File: src/rtl/norm_shift_pkg.sv
// Shared definitions for the normalizing left shifter.
// Holds the width defaults, the FSM state type and the per-cycle step size.
// The step size depends on the NORM_SHIFT_FAST_EN macro:
// defined gives 8 bit positions per cycle, undefined gives 1.
package norm_pkg;

    localparam int NORM_WIDTH = 32;
    localparam int NORM_CNT_W = 6;

`ifdef NORM_SHIFT_FAST_EN
    localparam int STEP = 8;
`else
    localparam int STEP = 1;
`endif

    typedef enum logic [1:0] {
        IDLE  = 2'd0,
        SHIFT = 2'd1,
        DONE  = 2'd2
    } state_t;

endpackage

File: src/rtl/norm_shift_if.sv
// Request/result bundle of the normalizing shifter.
// master: start, data_in, shamt_in out; busy, done, data_out, err in.
// slave:  the mirror image, used by the shifter itself.
interface norm_shift_if #(
    parameter int WIDTH = 32,
    parameter int CNT_W = 6
);
    logic             start;
    logic [WIDTH-1:0] data_in;
    logic [CNT_W-1:0] shamt_in;
    logic             busy;
    logic             done;
    logic [WIDTH-1:0] data_out;
    logic             err;

    modport master (
        output start, data_in, shamt_in,
        input  busy, done, data_out, err
    );

    modport slave (
        input  start, data_in, shamt_in,
        output busy, done, data_out, err
    );
endinterface

File: src/rtl/norm_shift_step.sv
// One cycle of the shifter datapath (norm_step), purely combinational.
// Ports: acc/rem in; acc_nxt/rem_nxt out after a step of min(rem, STEP).
module norm_step
    import norm_pkg::*;
#(
    parameter int WIDTH = NORM_WIDTH,
    parameter int CNT_W = NORM_CNT_W,
    parameter int SSTEP = STEP
) (
    input  logic [WIDTH-1:0] acc,
    input  logic [CNT_W-1:0] rem,
    output logic [WIDTH-1:0] acc_nxt,
    output logic [CNT_W-1:0] rem_nxt
);
    logic [CNT_W-1:0] step;

    // Clamping the step to rem is what keeps rem from underflowing.
    always_comb begin
        step    = (rem > CNT_W'(SSTEP)) ? CNT_W'(SSTEP) : rem;
        acc_nxt = acc << step;
        rem_nxt = rem - step;
    end
endmodule

File: src/rtl/norm_shift.sv
// Multi-cycle normalizing left shifter with start/busy/done handshake.
// Ports: clk, rst (sync, active-high), bus (norm_shift_if.slave).
// Latency is 1 + ceil(min(n, WIDTH) / STEP); see NORM_SHIFT_FAST_EN.
module norm_shift
    import norm_pkg::*;
#(
    parameter int WIDTH = NORM_WIDTH,
    parameter int CNT_W = NORM_CNT_W
) (
    input  logic       clk,
    input  logic       rst,
    norm_shift_if.slave bus
);
    state_t           state_q, state_d;
    logic [WIDTH-1:0] acc_q, acc_d;
    logic [CNT_W-1:0] rem_q, rem_d;
    logic             err_r_q, err_r_d;
    logic [WIDTH-1:0] dout_q, dout_d;
    logic             err_q, err_d;

    logic [WIDTH-1:0] step_acc;
    logic [CNT_W-1:0] step_rem;
    logic             accept;
    logic             over;
    logic [CNT_W-1:0] clamp;

    norm_step #(
        .WIDTH (WIDTH),
        .CNT_W (CNT_W),
        .SSTEP (STEP)
    ) u_step (
        .acc     (acc_q),
        .rem     (rem_q),
        .acc_nxt (step_acc),
        .rem_nxt (step_rem)
    );

    always_comb begin
        state_d = state_q;
        acc_d   = acc_q;
        rem_d   = rem_q;
        err_r_d = err_r_q;
        dout_d  = dout_q;
        err_d   = err_q;

        accept = bus.start && (state_q != SHIFT);
        over   = bus.shamt_in > CNT_W'(WIDTH);
        clamp  = over ? CNT_W'(WIDTH) : bus.shamt_in;

        unique case (state_q)
            IDLE, DONE: begin
                state_d = IDLE;
                if (accept) begin
                    acc_d   = bus.data_in;
                    rem_d   = clamp;
                    err_r_d = over;
                    if (clamp == '0) begin
                        // Zero shift: result is ready on the next edge.
                        state_d = DONE;
                        dout_d  = bus.data_in;
                        err_d   = over;
                    end else begin
                        state_d = SHIFT;
                    end
                end
            end
            SHIFT: begin
                acc_d = step_acc;
                rem_d = step_rem;
                if (step_rem == '0) begin
                    // Publish on the edge that raises done.
                    state_d = DONE;
                    dout_d  = step_acc;
                    err_d   = err_r_q;
                end
            end
            default: state_d = IDLE;
        endcase
    end

    always_ff @(posedge clk) begin
        if (rst) begin
            state_q <= IDLE;
            acc_q   <= '0;
            rem_q   <= '0;
            err_r_q <= 1'b0;
            dout_q  <= '0;
            err_q   <= 1'b0;
        end else begin
            state_q <= state_d;
            acc_q   <= acc_d;
            rem_q   <= rem_d;
            err_r_q <= err_r_d;
            dout_q  <= dout_d;
            err_q   <= err_d;
        end
    end

    assign bus.busy     = (state_q == SHIFT);
    assign bus.done     = (state_q == DONE);
    assign bus.data_out = dout_q;
    assign bus.err      = err_q;
endmodule

File: src/flat_wrapper.sv
// flat-port wrapper written by rule: the top's interface ports become plain ports
module norm_shift_flat import norm_pkg::*;
#(
    parameter int WIDTH = NORM_WIDTH,
    parameter int CNT_W = NORM_CNT_W
)
  (clk, rst, bus_start, bus_data_in, bus_shamt_in, bus_busy, bus_done, bus_data_out, bus_err);
  norm_shift_if #(.WIDTH(WIDTH), .CNT_W(CNT_W)) bus_i ();
  input  logic clk;
  input  logic rst;
  input wire logic [$bits(bus_i.start)-1:0] bus_start;
  input wire logic [$bits(bus_i.data_in)-1:0] bus_data_in;
  input wire logic [$bits(bus_i.shamt_in)-1:0] bus_shamt_in;
  output wire logic [$bits(bus_i.busy)-1:0] bus_busy;
  output wire logic [$bits(bus_i.done)-1:0] bus_done;
  output wire logic [$bits(bus_i.data_out)-1:0] bus_data_out;
  output wire logic [$bits(bus_i.err)-1:0] bus_err;
  assign bus_i.start = bus_start;
  assign bus_i.data_in = bus_data_in;
  assign bus_i.shamt_in = bus_shamt_in;
  assign bus_busy = bus_i.busy;
  assign bus_done = bus_i.done;
  assign bus_data_out = bus_i.data_out;
  assign bus_err = bus_i.err;
  norm_shift #(.WIDTH(WIDTH), .CNT_W(CNT_W)) u_core (.clk(clk), .rst(rst), .bus(bus_i));
endmodule
File: config.mk
export PLATFORM = ihp-sg13g2
export DESIGN_NAME = norm_shift_flat
export DESIGN_NICKNAME = d
export VERILOG_FILES = /design/src/rtl/norm_shift_pkg.sv /design/src/rtl/norm_shift_if.sv /design/src/rtl/norm_shift_step.sv /design/src/rtl/norm_shift.sv /design/src/flat_wrapper.sv
export SDC_FILE = /design/constraint.sdc
export NUM_CORES = 1
export LEC_CHECK = 0
export BUFFER_PORTS_ARGS = -buffer_cell sg13g2_buf_2
export CAP_MARGIN = 20
export CELL_PAD_IN_SITES_DETAIL_PLACEMENT = 2
export CELL_PAD_IN_SITES_GLOBAL_PLACEMENT = 2
export CORE_AREA = 20 20 167 170
export CTS_CLUSTER_SIZE = 4
export DETAILED_ROUTE_END_ITERATION = 6
export DIE_AREA = 0 0 187 190
export PLACE_DENSITY = 0.79
export SYNTH_ARGS = -nofsm -noshare
export SYNTH_HDL_FRONTEND = slang
export SYNTH_SLANG_ARGS = --single-unit
export TNS_END_PERCENT = 1
File: constraint.sdc
create_clock -name clk -period 1.54 [get_ports clk]
set_clock_uncertainty 0.1 [all_clocks]
set_input_delay 0.308 -clock clk [delete_from_list [all_inputs] [get_ports clk]]
set_output_delay 0.308 -clock clk [all_outputs]
set_load 0.005 [all_outputs]
After elaboration in Yosys (flattened, before gate mapping)
Index checks and enable logic that the tools add are counted.
- register bits after elaboration: 74
- bits of input ports: 41
- output and inout bits: 35
- word-level logic and storage cells: 43
- add/sub/neg operators: 1
- magnitude comparators: 2
- equal/unequal tests: 6
- shift-type cells: 1
- multiplexer cells: 18
- reductions and logical operators: 9
- operators with widths (kind ; number):
    2-to-1 mux 32 bit ; 4
    one-hot mux 32 bit (2 select lines) ; 2
    left shift 32 x 6 -> 32 bit ; 1
    2-to-1 mux 6 bit ; 3
    zero test 6 bit ; 2
    one-hot mux 6 bit (2 select lines) ; 1
    != test 2 x 1 -> 1 bit, second input constant ; 4
    > comparator 6 x 1 -> 1 bit, second input constant ; 1
    > comparator 6 bit, second input constant ; 1
    2-to-1 mux 2 bit ; 3
    subtractor 6 bit ; 1
    one-hot mux 2 bit (2 select lines) ; 1
    AND reduction 2 bit ; 2
    AND reduction 4 bit ; 1
    2-to-1 mux 1 bit ; 3
    == test 2 x 1 -> 1 bit, second input constant ; 1
    == test 2 bit, second input constant ; 1
    zero test 2 bit ; 1
    one-hot mux 1 bit (2 select lines) ; 1
    nonzero test 2 bit ; 1
    OR reduction 2 bit ; 1
    logical AND 1 bit ; 1

Depth between registers and ports, before layout
Gate-level depths: netlist of run 1.
- word-level depth: 6
- mapped depth: 8
- gate-level depth less buffers: 5

By module
Synthesis of run 1 repeated with hierarchy kept, for this count alone.
- cell total of the unflattened synthesis: 414
- area, all modules: 7284.8 um^2
- modules (own cells, without submodules) (module ; times used ; cells each ; area each (um^2) ; seq. area each (um^2)):
    norm_shift ; 1 ; 361 ; 6437.5 ; 3625.2
    norm_step ; 1 ; 53 ; 847.3 ; 0.0

Worst setup path after synthesis of run 1
No wires, ideal clock.
- path kind: input port to flip-flop
- start: in bus_shamt_in[4]
- end: reg u_core.dout_q[10], in the netlist u_core.bus.data_out[10]
- library setup time: 0.128 ns
- arrival: 1.100 ns
- required time: 1.312 ns
- setup slack: 0.213 ns
- cell stages on the path: 7
- path buffers: 3
- cell sequence: or4_1 > or4_1 > buf_1 > buf_4 > buf_4 > a21o_1 > o21ai_1
- longest elaborated chain between the ends: 5
- ends and longest elaborated chain (item ; line ; text):
    start, declared ; flat_wrapper.sv:13 ; input wire logic [$bits(bus_i.shamt_in)-1:0] bus_shamt_in;
    > comparator 6 bit ; norm_shift.sv:47 ; over = bus.shamt_in > CNT_W'(WIDTH);
    2-to-1 mux 6 bit * ; norm_shift.sv:48 ; clamp = over ? CNT_W'(WIDTH) : bus.shamt_in;
    zero test 6 bit * ; norm_shift.sv:57 ; if (clamp == '0) begin
    != test 2 x 1 -> 1 bit (no source line) * ; -- ;
    AND reduction 4 bit (no source line) * ; -- ;
    end signal, assigned ; norm_shift.sv:94 ; dout_q <= dout_d;
    end, declared ; norm_shift.sv:18 ; logic [WIDTH-1:0] dout_q, dout_d;
Mark *: on every way between the ends. The rest lies on a longest branch, timed or not.
A chain may end at the register's enable or synchronous reset.

Worst setup path in the final report of run 1
- start: reg u_core.state_q[0]
- end: out bus_busy
- longest elaborated chain between the ends: 1
- ends and longest elaborated chain (item ; line ; text):
    start, declared ; norm_shift.sv:14 ; state_t state_q, state_d;
    start signal, assigned ; norm_shift.sv:90 ; state_q <= state_d;
    == test 2 x 1 -> 1 bit ; norm_shift.sv:99 ; assign bus.busy = (state_q == SHIFT);
    end, declared ; flat_wrapper.sv:14 ; output wire logic [$bits(bus_i.busy)-1:0] bus_busy;
No other way between the ends.

==> results of run 1 <==
==> where the power goes <==
| group | internal [mW] | switching (mW) |
|---|---|---|
| logic | 0.369 | 0.529 |
| registers | 2.84 | 0.0866 |
| clock network | 1.56 | 0.686 |
| total | 4.77 | 1.30 |
==> registers in the layout, summed over array words and instances (netlist names) <==
register	flops
u_core.bus.err	1
u_core.bus.data_out	32
u_core.rem_q	6
u_core.err_r_q	1
u_core.state_q	2
u_core.acc_q	32
==> worst max-delay path, stage by stage, from the launching register on <==
cell and delay, ns:
dfrbpq_1 0.22, nand2b_1 0.13, inv_2 0.09, buf_2 0.12, buf_4 0.12, buf_2 0.08
==> cell families (layout without fill, tap and decap cells) <==
logic type	count (synthesis)	after routing
AOI/OAI and AO/OA	175	175
buffers and inverters	62	213
and+or+nand+nor	144	144
DFF	74	74
other	1	74
muxes	32	32
==> Yosys cell counts <==
cell | n | share of area, %
a21o_1 | 31 | 4.9
a21oi_1 | 11 | 1.2
a221oi_1 | 33 | 6.0
a22oi_1 | 2 | 0.27
and2_1 | 36 | 4.1
and3_1 | 2 | 0.32
buf_1 | 30 | 2.7
buf_2 | 16 | 1.8
buf_4 | 5 | 0.90
buf_8 | 6 | 1.8
dfrbpq_1 | 74 | 45
inv_1 | 5 | 0.34
mux2_1 | 32 | 7.2
nand2_1 | 5 | 0.45
nand2_2 | 1 | 0.14
nand2b_1 | 5 | 0.56
nand3_1 | 4 | 0.45
nand3b_1 | 2 | 0.32
nand4_1 | 32 | 4.3
nor2_1 | 36 | 3.3
nor2b_1 | 4 | 0.45
nor3_1 | 9 | 1.0
nor4_1 | 3 | 0.41
nor4_2 | 1 | 0.27
o21ai_1 | 98 | 11
or2_1 | 2 | 0.23
or4_1 | 2 | 0.36
tiehi | 1 | 0.090
==> path summary, 6_finish.rpt <==
kind | slack [ns] | endpoint | from | cells after the start
setup / recovery | 0.08 | bus_busy | u_core.state_q[0] | 5
hold / removal | 0.13 | u_core.rem_q[5] | rst | 2
setup reg to reg | 0.09 | u_core.bus.data_out[22] | u_core.rem_q[5] | 6
hold reg to reg | 0.19 | u_core.bus.data_out[13] | u_core.bus.data_out[13] | 2
==> per-layer routing <==
metal | global-route usage (%) | vias up | part of all wire (%) | wire (um)
Metal5 | 0 | - | 0 | 0
Metal4 | 0 | 0 | 1.4 | 310
Metal3 | 11.86 | 67 | 40 | 8644
Metal2 | 21.85 | 2065 | 58 | 12470
Metal1 | - | 2245 | - | -
==> metrics by stage <==
step                      cell area, um2  hold WS (ns)  util (%)
after floorplan                     8566        0.1721         -
after global placement              9526        0.1819     45.30
after detailed placement            9526        0.1869     45.30
after CTS                          10310        0.1272     49.03
after global routing               10340        0.1368     49.16
final                              10340        0.1343     49.16
==> repair_timing <==
action | CTS | global route
pin swaps | 0 | 6
gates resized for setup | 2 | 6
setup buffers | 0 | 1
endpoints found under the setup margin | 1 | 24
hold endpoints to repair | 0 | 0
==> cell type report <==
cell class / count / share of cell area (%)
inverter: 5 / 0.2808
sequential: 74 / 35.08
timing repair buffer: 185 / 15.08
tie: 74 / 5.195
multi-input combinational: 351 / 36.80
clock buffer: 17 / 7.248
clock inverter: 6 / 0.3159
==> impl_metrics.toml, run 1 <==
[die]
die_h_um = 190
die_area_um2 = 35530
rows = 38
tap_cells = 0
initial_utilization_pct = 38.21
io_pins = 76
fp.dieW_um = 187
core_um2 = 21030

[drt]
drtAntennaViolNets = 0
vias_per_cell = 6.147
drt-total-wl_um = 21430
drt-initial-drc-count = 242
vias = 4377
routedWlPerCell_um = 30.10
first_pass_iters = 4
drc = 0

[sta]
fin_ws_ns = 0.07660
worst_pin_slew_ns = 0.2901
rsz0062_at_grt = "yes"
setup_viol = 0
drv_fanout = 1
fin_crit_sh_pct = 95.03
max_clock_freq_ghz = 0.6833
max-slew-margin-rel_pct = 88.43
fin_crit_ns = 1.463
hold_viol = 0
setup-tns-final_ns = 0
drv_slew = 0

[worst_setup_path]
required_ns = 1.13
endpoint_kind = "primary output"
cp_max_fo = 6
crit_type = "register to primary output"
cp.arrival_ns = 1.06
critPathLaunchType = "register"

[placement]
dp.cells = 688
port_buffers = 75
dp_slack_ns = -0.008702
hpwlAfterDp_um = 16260
gp_congestion = 0.5078

[synthesis]
synthMuxAreaShare_pct = 7.225
yosysUniqueCellTypes = 28
seq_area_frac_synth_pct = 45.11
synth-simple-area-share_pct = 16.62
yosysWarnings = 1
netlist_area_um2 = 8036
ys_ff_latch = 74
synth_compound_area_share_pct = 23.44
synth_comb_area_leader = "compound AO/OA/AOI/OAI gates"
synth_xor_xnor_area_share_pct = 0
synthCells = 488
syn_area_per_cell_um2 = 16.47

[clocking]
clock_latency_ns = 0.30
cts_root_buffer = "buf_8"
cts_tree = "done"
clock-sinks = 74
numCtsBuffers = 17
cts_buffer_depth = 2
cts-htree-levels = 4
clk_pin_slew_ns = 0.03
ctsHoldBuffers = 0

[layout]
n_antenna_cell = 0
fin_nets = 749
layoutNonFillerInstCount = 712
final_cell_mix = "o21ai_1, buf_2, buf_1"
drive_gt1_share_pct = 16.85
multi_input_area_um2 = 3805
syn_to_final_growth_pct = 28.65
final_common_cell = "o21ai_1"
seq_area_um2 = 3627
num-fill-cells = 1372

[global_route]
grt_pass1_wl_um = 33190
antenna_found_initial = 0
grt_use_total_pct = 8.181
grt_pass1_vias = 4767
overflow = 0
grt_max_degree = 17

[power_and_ir_drop]
power_density_nw_per_um2 = 587.7
totalPowerFinal_mw = 6.076
worst_ir_drop_vdd_mv = 10.91
p_leak_nw = 709.1

[run]
cap_violations = 0

[outcome]
outcome = "complete, but fails checks"
violations = "fanout limit"

[min_path]
hold_path.class = "primary input to register"
Power figures use the tool's default switching activity.
==> run 2: changes to the inputs <==
--- a/config.mk
+++ b/config.mk
@@ -7,12 +7,13 @@
 export LEC_CHECK = 0
 export BUFFER_PORTS_ARGS = -buffer_cell sg13g2_buf_2
 export CAP_MARGIN = 20
-export CELL_PAD_IN_SITES_DETAIL_PLACEMENT = 2
-export CELL_PAD_IN_SITES_GLOBAL_PLACEMENT = 2
-export CORE_AREA = 20 20 167 170
+export CELL_PAD_IN_SITES_DETAIL_PLACEMENT = 0
+export CELL_PAD_IN_SITES_GLOBAL_PLACEMENT = 1
+export CORE_AREA = 20 20 154 157
 export CTS_CLUSTER_SIZE = 4
 export DETAILED_ROUTE_END_ITERATION = 6
-export DIE_AREA = 0 0 187 190
+export DIE_AREA = 0 0 174 177
+export GPL_TIMING_DRIVEN = 1
 export PLACE_DENSITY = 0.79
 export SYNTH_ARGS = -nofsm -noshare
 export SYNTH_HDL_FRONTEND = slang
==> run 2 against run 1 <==
The flow still finishes with violations (fanout limit). Worst setup slack improved by 0.045 ns. Via count down 3.7%. Non-clock buffer count decreased by 15. Critical path depth down 1. Sequential cell count did not move. Clock power is 41% lower. Sequential power is essentially flat. Clock-buffer cell count stayed put. Die area fell by 13%. First-iteration DRC count is 18% lower. Critical path type unchanged. Highest routed layer unchanged.
==> impl_metrics.toml, run 2 (synthesized netlist as in run 1, its figures left out) <==
[clocking]
cts-htree-levels = 4
clock_latency_ns = 0.33
numCtsBuffers = 17
ctsHoldBuffers = 0
cts_tree = "done"
cts_buffer_depth = 2
post-cts-setup-buffers = 0
clk_pin_slew_ns = 0.03
post_cts_resized = 0
clock-sinks = 74
cts_root_buffer = "buf_4"

[worst_setup_path]
cp_max_fo = 8
required_ns = 1.13
timing.critical_path.mode_cell = "buf_2"
crit_path_cell_trace = "nand2b_1 > inv_1 > buf_2 > buf_2"
slowest_delay_ns = 0.22
cp.arrival_ns = 1.01
crit_family = "buffers and inverters"
crit_type = "register to primary output"
critPathBufInv = 3
endpoint_kind = "primary output"
critPathLaunchType = "register"
cpMaxStageDelayCell = "dfrbpq_1"

[drt]
drtAntennaViolNets = 0
routedWlPerCell_um = 24.83
first_pass_iters = 4
drt-total-wl_um = 17310
drc = 0
drt-initial-drc-count = 198
vias_per_cell = 6.046
vias = 4214

[placement]
gp_congestion = 0.5311
dpl_cell_area_um2 = 9517
hpwlAfterDp_um = 13820
dp_slack_ns = 0.05612
dp.cells = 674
port_buffers = 75

[sta]
hold_viol = 0
fin_crit_sh_pct = 92.09
max_clock_freq_ghz = 0.7052
rsz0062_at_grt = "no"
setup-tns-final_ns = 0
max-slew-margin-rel_pct = 90.60
drv_fanout = 1
worst_pin_slew_ns = 0.2356
fin_crit_ns = 1.418
setup_viol = 0
drv_slew = 0
holdWs_ns = 0.06780
fin_ws_ns = 0.1219

[power_and_ir_drop]
power_density_nw_per_um2 = 512.0
worst_ir_drop_vdd_mv = 5.927
p_leak_nw = 525.1
totalPowerFinal_mw = 5.091

[layout]
drive_gt1_share_pct = 17.93
fin_util_pct = 56.32
final_common_cell = "o21ai_1"
fin_nets = 734
syn_to_final_growth_pct = 23.73
num-fill-cells = 1026
fin_area_um2 = 9943
n_antenna_cell = 0
layoutNonFillerInstCount = 697
final_cell_mix = "o21ai_1, buf_2, dfrbpq_1, tiehi, buf_1"

[global_route]
overflow = 0
grt_pass1_wl_um = 27510
grt_max_degree = 17
antenna_found_initial = 0
grt_use_total_pct = 7.783
grt_pass1_vias = 4275

[die]
die_h_um = 177
fp.dieW_um = 174
core_um2 = 17650
tap_cells = 0
die_area_um2 = 30800
rows = 35
initial_utilization_pct = 45.52
io_pins = 76

[min_path]
hold_path.class = "primary input to register"

[outcome]
outcome = "complete, but fails checks"
violations = "fanout limit"

[run]
cap_violations = 0
==> run 2: changes by cell type in the layout (fill, tap and decap cells not counted), sizes merged <==
cell  before  now
buf      202  187
==> run 2: worst reg2reg max path, stage delays in order (launching register included) <==
cell and delay (ns):
dfrbpq_1 0.24, nor3_1 0.24, nand3_1 0.18, buf_4 0.14, buf_1 0.16, a21o_1 0.14
o21ai_1 0.08
==> run 2: per-layer routing <==
metal	up-vias	wire, um	global-route usage (%)
Metal1	2200	-	-
Metal2	1915	9235	20.63
Metal3	99	7527	11.64
Metal4	0	546	0
Metal5	-	0	0
==> run 2: path summary, 6_finish.rpt <==
| kind | depth (start not counted) | to | from | slack, ns |
|---|---|---|---|---|
| setup / recovery | 4 | bus_busy | u_core.state_q[0] | 0.12 |
| hold / removal | 2 | u_core.state_q[0] | rst | 0.07 |
| setup reg to reg | 6 | u_core.bus.data_out[29] | u_core.rem_q[1] | 0.12 |
| hold reg to reg | 2 | u_core.bus.data_out[11] | u_core.bus.data_out[11] | 0.19 |
==> run 2: cell type report <==
type,count,area (um2),share of cell area (%)
inverter,5,27.22,0.2737
timing repair buffer,170,1530,15.38
clock inverter,6,32.66,0.3285
clock buffer,17,391.9,3.942
sequential,74,3625,36.46
multi-input combinational,351,3799,38.21
tie,74,537.1,5.401
==> run 2: where the power goes <==
part	switching, mW	internal (mW)
clock	0.532	0.794
sequential	0.0819	2.84
combinational	0.482	0.365
